### src/rtl/lsu_pkg.sv
// Shared definitions for the load/store unit: funct3 codes, FSM state type, latency bounds.
package lsu_pkg;

  localparam logic [2:0] F3_B  = 3'b000;
  localparam logic [2:0] F3_H  = 3'b001;
  localparam logic [2:0] F3_W  = 3'b010;
  localparam logic [2:0] F3_BU = 3'b100;
  localparam logic [2:0] F3_HU = 3'b101;

  localparam int unsigned MEM_LAT_MIN = 1;
  localparam int unsigned MEM_LAT_MAX = 4;

  typedef enum logic [1:0] {
    StIdle,
    StWrite,
    StRead,
    StDone
  } lsu_state_e;

  function automatic logic funct3_legal(input logic [2:0] f3);
    return (f3 == F3_B) || (f3 == F3_H) || (f3 == F3_W) || (f3 == F3_BU) || (f3 == F3_HU);
  endfunction

endpackage

### src/rtl/lsu_lane.sv
// Combinational byte-lane logic: store enables/replication and load lane extract/extension.
module lsu_lane
  import lsu_pkg::*;
(
  input  logic [2:0]  funct3,
  input  logic [1:0]  offset,
  input  logic [31:0] wdata,
  input  logic [31:0] rd,
  output logic [3:0]  wen,
  output logic [31:0] wd,
  output logic [31:0] rdata
);

  logic [1:0]  hoff;
  logic [31:0] b_shift;
  logic [31:0] h_shift;

  // Halfwords only ever use lane 0 or 2; misaligned halves are trapped or forced aligned upstream.
  assign hoff    = {offset[1], 1'b0};
  assign b_shift = rd >> {offset, 3'b000};
  assign h_shift = rd >> {hoff, 3'b000};

  always_comb begin
    wen   = 4'b0000;
    wd    = wdata;
    rdata = rd;
    case (funct3)
      F3_B, F3_BU: begin
        wen   = 4'b0001 << offset;
        wd    = {4{wdata[7:0]}};
        rdata = (funct3 == F3_BU) ? {24'h0, b_shift[7:0]} : {{24{b_shift[7]}}, b_shift[7:0]};
      end
      F3_H, F3_HU: begin
        wen   = 4'b0011 << hoff;
        wd    = {2{wdata[15:0]}};
        rdata = (funct3 == F3_HU) ? {16'h0, h_shift[15:0]} : {{16{h_shift[15]}}, h_shift[15:0]};
      end
      F3_W: begin
        wen = 4'b1111;
      end
      default: begin
        wen = 4'b0000;
      end
    endcase
  end

endmodule

### src/rtl/load_store_unit.sv
// Single-outstanding load/store unit with fixed-latency memory reads.
// Define LSU_MISALIGN_TRAP_EN to reject misaligned H/W accesses instead of forcing alignment.
module load_store_unit
  import lsu_pkg::*;
#(
  parameter int unsigned MEM_LAT = 1
) (
  input  logic        i_clk,
  input  logic        i_rst_n,
  input  logic        i_req,
  input  logic        i_we,
  input  logic [2:0]  i_funct3,
  input  logic [31:0] i_addr,
  input  logic [31:0] i_wdata,
  output logic        o_ready,
  output logic        o_valid,
  output logic        o_err,
  output logic [31:0] o_rdata,
  output logic [31:0] o_mem_addr,
  output logic [31:0] o_mem_wd,
  output logic [3:0]  o_mem_wen,
  output logic        o_mem_ren,
  input  logic [31:0] i_mem_rd
);

  localparam logic [2:0] LastCnt = 3'(MEM_LAT - 1);

  lsu_state_e  state_q, state_d;
  logic [2:0]  cnt_q, cnt_d;
  logic        we_q, err_q;
  logic [2:0]  funct3_q;
  logic [31:0] addr_q, wdata_q, rdata_q;
  logic        accept, misalign, req_err;
  logic [3:0]  lane_wen;
  logic [31:0] lane_wd, lane_rdata;

  assign accept = (state_q == StIdle) && i_req;

`ifdef LSU_MISALIGN_TRAP_EN
  assign misalign = (((i_funct3 == F3_H) || (i_funct3 == F3_HU)) && i_addr[0]) ||
                    ((i_funct3 == F3_W) && (i_addr[1:0] != 2'b00));
`else
  assign misalign = 1'b0;
`endif

  assign req_err = !funct3_legal(i_funct3) || misalign;

  lsu_lane u_lane (
    .funct3 (funct3_q),
    .offset (addr_q[1:0]),
    .wdata  (wdata_q),
    .rd     (i_mem_rd),
    .wen    (lane_wen),
    .wd     (lane_wd),
    .rdata  (lane_rdata)
  );

  always_comb begin
    state_d = state_q;
    cnt_d   = cnt_q;
    unique case (state_q)
      StIdle: begin
        cnt_d = 3'd0;
        if (i_req) begin
          if (req_err) begin
            state_d = StDone;
          end else if (i_we) begin
            state_d = StWrite;
          end else begin
            state_d = StRead;
          end
        end
      end
      StWrite: state_d = StDone;
      StRead: begin
        if (cnt_q == LastCnt) begin
          state_d = StDone;
          cnt_d   = 3'd0;
        end else begin
          cnt_d = cnt_q + 3'd1;
        end
      end
      StDone:  state_d = StIdle;
      default: state_d = StIdle;
    endcase
  end

  always_ff @(posedge i_clk or negedge i_rst_n) begin
    if (!i_rst_n) begin
      state_q  <= StIdle;
      cnt_q    <= 3'd0;
      we_q     <= 1'b0;
      err_q    <= 1'b0;
      funct3_q <= 3'd0;
      addr_q   <= 32'h0;
      wdata_q  <= 32'h0;
      rdata_q  <= 32'h0;
    end else begin
      state_q <= state_d;
      cnt_q   <= cnt_d;
      if (accept) begin
        we_q     <= i_we;
        err_q    <= req_err;
        funct3_q <= i_funct3;
        addr_q   <= i_addr;
        wdata_q  <= i_wdata;
      end
      if ((state_q == StRead) && (cnt_q == LastCnt)) begin
        rdata_q <= lane_rdata;
      end
    end
  end

  assign o_ready    = (state_q == StIdle);
  assign o_valid    = (state_q == StDone);
  assign o_err      = (state_q == StDone) && err_q;
  assign o_rdata    = rdata_q;
  assign o_mem_addr = {addr_q[31:2], 2'b00};
  assign o_mem_wd   = lane_wd;
  assign o_mem_wen  = (state_q == StWrite) ? lane_wen : 4'b0000;
  assign o_mem_ren  = (state_q == StRead);

  // we_q is kept for observability of the in-flight request; direction is encoded in the state.
  logic unused_we;
  assign unused_we = we_q;

endmodule

### config.mk
export PLATFORM = ihp-sg13g2
export DESIGN_NAME = load_store_unit
export DESIGN_NICKNAME = d
export VERILOG_FILES = /design/src/rtl/lsu_pkg.sv /design/src/rtl/lsu_lane.sv /design/src/rtl/load_store_unit.sv
export SDC_FILE = /design/constraint.sdc
export NUM_CORES = 1
export LEC_CHECK = 0
export BUFFER_PORTS_ARGS = -buffer_cell sg13g2_buf_2
export CAP_MARGIN = 5
export CORE_ASPECT_RATIO = 0.5
export CORE_MARGIN = 25
export CORE_UTILIZATION = 55
export CTS_CLUSTER_DIAMETER = 50
export DETAILED_ROUTE_END_ITERATION = 10
export GPL_ROUTABILITY_DRIVEN = 0
export PLACE_DENSITY_LB_ADDON = 0.25
export SYNTH_ARGS = -nofsm -noshare
export SYNTH_HDL_FRONTEND = slang
export SYNTH_SLANG_ARGS = --single-unit
### constraint.sdc
create_clock -name i_clk -period 1.8 [get_ports i_clk]
set_input_delay 0.36 -clock i_clk [delete_from_list [all_inputs] [get_ports i_clk]]
set_output_delay 0.36 -clock i_clk [all_outputs]
set_load 0.01 [all_outputs]
==> results of run 1 <==
[kinds of logic (layout without fill, tap and decap cells)]
group           Yosys count  count (layout)
other cells               1               2
flops                   105             105
buf+inv                 105             321
simple gates             73              73
mux                      95              95
compound gates          101             101
[synthesized netlist by cell type]
master / count / area share
nor2_2: 1 / 0.0012
a21o_1: 10 / 0.013
inv_1: 29 / 0.017
and3_1: 7 / 0.0094
buf_4: 8 / 0.012
nand3_1: 4 / 0.0038
tielo: 1 / 0.00077
nand4_1: 1 / 0.0012
nand2b_1: 2 / 0.0019
nand3b_1: 2 / 0.0027
nor2b_1: 21 / 0.020
nor2_1: 5 / 0.0038
a21oi_1: 29 / 0.028
o21ai_1: 21 / 0.020
and2_1: 3 / 0.0029
a221oi_1: 15 / 0.023
buf_1: 53 / 0.041
or3_1: 1 / 0.0013
nand2_1: 24 / 0.018
nor2b_2: 1 / 0.0013
or2_1: 1 / 0.00096
mux2_1: 95 / 0.18
buf_2: 11 / 0.011
buf_8: 4 / 0.010
dfrbpq_1: 105 / 0.54
a22oi_1: 26 / 0.030
[how the worst max path moves through the flow]
stage                        end  slack [ns]  cells past startpoint
floorplan           o_mem_wd[24]        0.71                      4
global placement    o_mem_wd[19]        0.50                      4
detailed placement  o_mem_wd[19]        0.46                      4
CTS                 o_mem_wd[19]        0.13                      4
global route        o_mem_wd[19]        0.04                      4
finish              o_mem_wd[11]        0.17                      4
[sequential cells by signal, summed over array words and instances (netlist names)]
name      flops
addr_q       32
cnt_q         3
err_q         1
funct3_q      3
o_rdata      32
state_q       2
wdata_q      32
[layout by cell type (no fill, tap or decap)]
cell type / n
buf_2: 208
a21o_1: 10
nor2b_1: 21
mux2_1: 95
a21oi_1: 29
or3_1: 1
nand2_1: 24
nor2_1: 5
a221oi_1: 15
and2_1: 3
dfrbpq_1: 105
buf_8: 1
buf_16: 16
nor2_2: 1
and3_1: 7
o21ai_1: 21
a22oi_1: 26
nand3_1: 4
nor2b_2: 1
inv_1: 36
nand2b_1: 2
buf_1: 60
nand4_1: 1
tielo: 2
or2_1: 1
nand3b_1: 2
[power by group through the flow]
stage / clock network [mW] / registers [mW] / logic [mW]
2_1_floorplan: 0 / 5.14 / 2.51
3_3_place_gp: 0 / 5.22 / 3.76
3_5_place_dp: 0 / 5.23 / 3.85
4_1_cts: 2.07 / 5.23 / 3.85
5_1_grt: 2.16 / 5.33 / 4.19
6_report: 2.03 / 5.21 / 3.80
[stage by stage]
step | cell area (um^2) | instances | util | hold WS (ns) | setup WS (ns)
3_5_place_dp | 11100 | 673 | 0.662 | 0.276 | 0.465
5_1_grt | 11900 | 697 | 0.709 | 0.222 | 0.0437
6_report | 11900 | 697 | 0.709 | 0.253 | 0.173
2_1_floorplan | 9470 | 481 | - | 0.262 | 0.710
3_3_place_gp | 11100 | 673 | 0.662 | 0.270 | 0.503
4_1_cts | 11900 | 697 | 0.709 | 0.230 | 0.130
[routing by layer]
| layer | wire [um] | share of wire |
|---|---|---|
| Metal4 | 534 | 0.024 |
| Metal3 | 9510 | 0.43 |
| Metal2 | 12300 | 0.55 |
| Metal5 | 0 | 0 |
[final cells by class]
class	instances	area, um^2
sequential	105	5140
fill	745	4880
multi-input combinational	269	3460
timing repair buffer	268	2320
clock buffer	17	749
inverter	29	158
clock inverter	7	38.1
tie	2	14.5
[worst reg2reg max path, stage delays in order (launching register included)]
cell      delay [ns]
dfrbpq_1        0.19
buf_1           0.17
buf_1           0.17
nor2b_1         0.08
o21ai_1         0.35
a221oi_1        0.18
o21ai_1         0.11
==> reports/metrics.yaml, run 1 <==
clk_latency_ns: 0.30
cts_setup_buffers: 0
cts-root-buf: "buf_8"
vias: 4058
maxCapViolations: 0
syn-cell-area_um2: 9460
hold_buffers: 0
r2r_setup_slack_ns: 0.42
drtAntennaViolNets: 0
critPathKind: "reg2out"
cts.htree.levels: 4
max_slew.worst_pin.slew_ns: 0.418
start_util: 0.564
nets: 795
clock_sinks: 105
cts_buffer_depth: 2
syn_to_final_growth_pct: 25.6
drtPass1Iterations: 4
rows: 24
vias_per_cell: 5.82
cp-end-kind: "output pin"
io_pins: 207
fin_crit_sh: 0.904
slew_headroom: 0.833
crit_arrival_ns: 1.27
nWellTaps: 0
p_sw_mw: 3.01
p_seq_frac: 0.472
r2r_end: "o_rdata[1]"
finalClockSkew_ns: 0.00473
intPower_mw: 8.03
min_to: "wdata_q[8]"
hold_start: "i_wdata[8]"
slew_viol_final: 0
dp_hpwl_um: 18300
grt_use_total: 0.0884
critPathLaunch: "funct3_q[1]"
rsz0062_at_grt: "false"
synthMuxAreaShare: 0.182
cts_tree: "built"
routed_wl_um: 22400
ir_drop_mv: 19.2
worst-path-max-fanout: 8
hold_class: "in2reg"
hold_viol_final: 0
leakage_nw: 403
port_buffers: 204
post_drt_wl_per_cell_um: 32.1
cp-start-kind: "flop"
cp_slowest_cell: "buf_1"
synth_compound_area_frac: 0.114
die_h_um: 143
p_per_area_nw_per_um2: 929
overflow: 0
grt_pass1_vias: 4369
drt_first_iter_violations: 299
p_sw_frac: 0.273
whs_path_depth: 2
core_um2: 16800
power_mw: 11.0
synthCells: 480
path_clk_slew_ns: 0.03
use_metal2: 0.227
cts_buffers: 17
comb_power_share: 0.344
fp.dieArea_um2: 33600
pwr-share-clk: 0.184
drc_errors: 0
reg2reg_from: "funct3_q[0]"
path_cells: "nor2_2 > buf_1 > mux2_1 > buf_2"
grt_use_metal3: 0.137
worstPathRequired_ns: 1.44
busiest_layer: "Metal2"
avgSynthCellArea_um2: 19.7
antenna_cells: 0
status: "finished with violations"
synthXorXnorAreaFrac: 0
grt_first_pass_wirelength_um: 32700
die_w_um: 235
ff2ff_path_depth: 6
slowest_delay_ns: 0.29
finalCriticalPeriod_ns: 1.63
antenna_found_initial: 0
drv_fanout: 1
ys_seq_area_frac: 0.544
ys_warn_count: 1
cp.buffers_inverters: 2
synth-simple-area-share: 0.0690
grt_max_degree: 17
final_layout_size_suffix_gt1_frac: 0.326
crit_family: "buffers and inverters"
ys_ff_latch: 105
synth_comb_area_leader: "multiplexers"
violations: "max-fanout violations"
cts-resized-gates: 0
timing.fmax_mhz: 615
metal4_usage: 0.00107
setup-tns-final_ns: 0
setup_viol: 0
synthDistinctLibCells: 26
Power figures use the tool's default switching activity.
==> run 2, diff against run 1 <==
PLACE_DENSITY_LB_ADDON = 0.08   (was 0.25)
==> reports/metrics.yaml, run 2 (synthesis results as in run 1) <==
status: "finished with violations"
violations: "max-fanout violations"
vias: 4015  # -1.1%
slew_viol_final: 0  # unchanged
core_um2: 16800  # unchanged
hold_viol_final: 0  # unchanged
die_h_um: 143  # unchanged
post_drt_wl_per_cell_um: 32.0  # -0.42%
port_buffers: 204  # unchanged
layout_commonest_cell: "buf_2"
finalCriticalPeriod_ns: 1.59  # -0.0390 ns
drc_errors: 0  # unchanged
setup-tns-final_ns: 0  # unchanged
setup_ws_ns: 0.212  # +0.0390 ns
cp-end-kind: "output pin"
finalClockSkew_ns: 0.00626  # +0.00153 ns
cts.htree.levels: 4  # unchanged
crit_arrival_ns: 1.23  # -0.04 ns
drtAntennaViolNets: 0  # unchanged
drtPass1Iterations: 4  # unchanged
antenna_found_initial: 0  # unchanged
clock_sinks: 105  # unchanged
cts_setup_buffers: 0  # unchanged
cts-resized-gates: 0  # unchanged
io_pins: 207  # unchanged
clk_latency_ns: 0.30  # about the same
fp.dieArea_um2: 33600  # unchanged
grt_use_total: 0.0884  # unchanged
path_clk_slew_ns: 0.03  # about the same
cts_buffers: 17  # unchanged
cp_slowest_cell: "buf_1"
grt_pass1_vias: 4443  # +1.7%
grt_first_pass_wirelength_um: 33000  # +0.90%
grt_max_degree: 17  # unchanged
overflow: 0  # unchanged
antenna_cells: 0  # unchanged
critPathLaunch: "funct3_q[1]"
final_layout_size_suffix_gt1_frac: 0.323  # -0.00282
die_w_um: 235  # unchanged
ir_drop_mv: 12.8  # -33%
routed_wl_um: 22400  # about the same
syn_to_final_growth_pct: 25.9
rsz0062_at_grt: "false"
cts-root-buf: "buf_8"
cts_tree: "built"
cts_buffer_depth: 2  # unchanged
nets: 798  # +0.38%
fin_crit_sh: 0.882  # -0.0216
slowest_delay_ns: 0.22  # -0.07 ns
hold_buffers: 0  # unchanged
p_per_area_nw_per_um2: 925  # -0.44%
reg2reg_from: "state_q[1]"
nWellTaps: 0  # unchanged
r2r_end: "o_rdata[10]"
timing.fmax_mhz: 630  # +2.5%
start_util: 0.564  # unchanged
maxCapViolations: 0  # unchanged
place_ws_ns: 0.484  # +0.0194 ns
fin_util: 0.710  # +0.00152
path_cells: "buf_1 > buf_1 > mux2_1 > buf_2"
slew_headroom: 0.844  # +0.0105
vias_per_cell: 5.74  # -1.5%
drv_fanout: 1  # unchanged
cp-endpoint: "o_mem_wd[16]"
worst-path-max-fanout: 8  # unchanged
mostFrequentLayoutCells: "206 x buf_2, 105 x dfrbpq_1, 95 x mux2_1"
ff2ff_path_depth: 6  # unchanged
rows: 24  # unchanged
critPathKind: "reg2out"
leakage_nw: 402  # -0.29%
worstPathRequired_ns: 1.44  # about the same
setup_viol: 0  # unchanged
hold_class: "in2reg"
hold_ws_ns: 0.252  # -0.00120 ns
dp_hpwl_um: 18600  # +1.9%
fillers: 737  # -1.1%
cp-start-kind: "flop"
max_slew.worst_pin.slew_ns: 0.392  # -0.0263 ns
r2r_setup_slack_ns: 0.43  # about the same
drt_first_iter_violations: 279  # -6.7%
worst_path_most_repeated_cell: "buf_1"
[run 2: changes by cell type in the layout (fill, tap and decap cells not counted), sizes merged]
cell	delta
buf	+3
[run 2: critical path, delay by kind of cell, from the launching register on]
kind,cells,cell delay (ns)
buf+inv,3,0.53
mux,1,0.20
flops,1,0.21
[run 2: area by class of cell]
type,count,area [um^2],share of cell area
Inverter,29,158,0.0133
Clock inverter,7,38.1,0.00320
Multi-Input combinational cell,269,3460,0.290
Tie cell,2,14.5,0.00122
Sequential cell,105,5140,0.432
Timing Repair Buffer,271,2350,0.197
Clock buffer,17,749,0.0629
[run 2: per-layer routing]
| layer | vias to the layer above | track usage | wire length [um] |
|---|---|---|---|
| Metal2 | 1810 | 0.228 | 12400 |
| Metal1 | 2151 | - | - |
| Metal4 | 0 | 0.000940 | 450 |
| Metal5 | - | 0 | 0 |
| Metal3 | 54 | 0.136 | 9560 |
[run 2: worst min-delay path by stage]
| stage | startpoint | endpoint | slack [ns] | depth (start not counted) |
|---|---|---|---|---|
| after floorplan | err_q | err_q | 0.26 | 2 |
| after global placement | o_rdata[2] | o_rdata[2] | 0.27 | 2 |
| after detailed placement | o_rdata[1] | o_rdata[1] | 0.27 | 2 |
| after CTS | i_addr[5] | addr_q[5] | 0.22 | 2 |
| after global routing | i_wdata[16] | wdata_q[16] | 0.22 | 2 |
| final | i_addr[19] | addr_q[19] | 0.25 | 2 |
[run 2: per-stage QoR]
step | area (um^2) | power (mW) | std cells
global placement | 11100 | 9.02 | 676
CTS | 11900 | 11.1 | 700
detailed placement | 11100 | 9.10 | 676
global route | 11900 | 11.7 | 700
floorplan | 9470 | 7.65 | 481
finish | 11900 | 11.0 | 700
[run 2: report_power, final]
group	internal, mW	switching (mW)
logic	1.94	1.84
clock network	1.34	0.656
registers	4.75	0.481
total	8.04	2.98
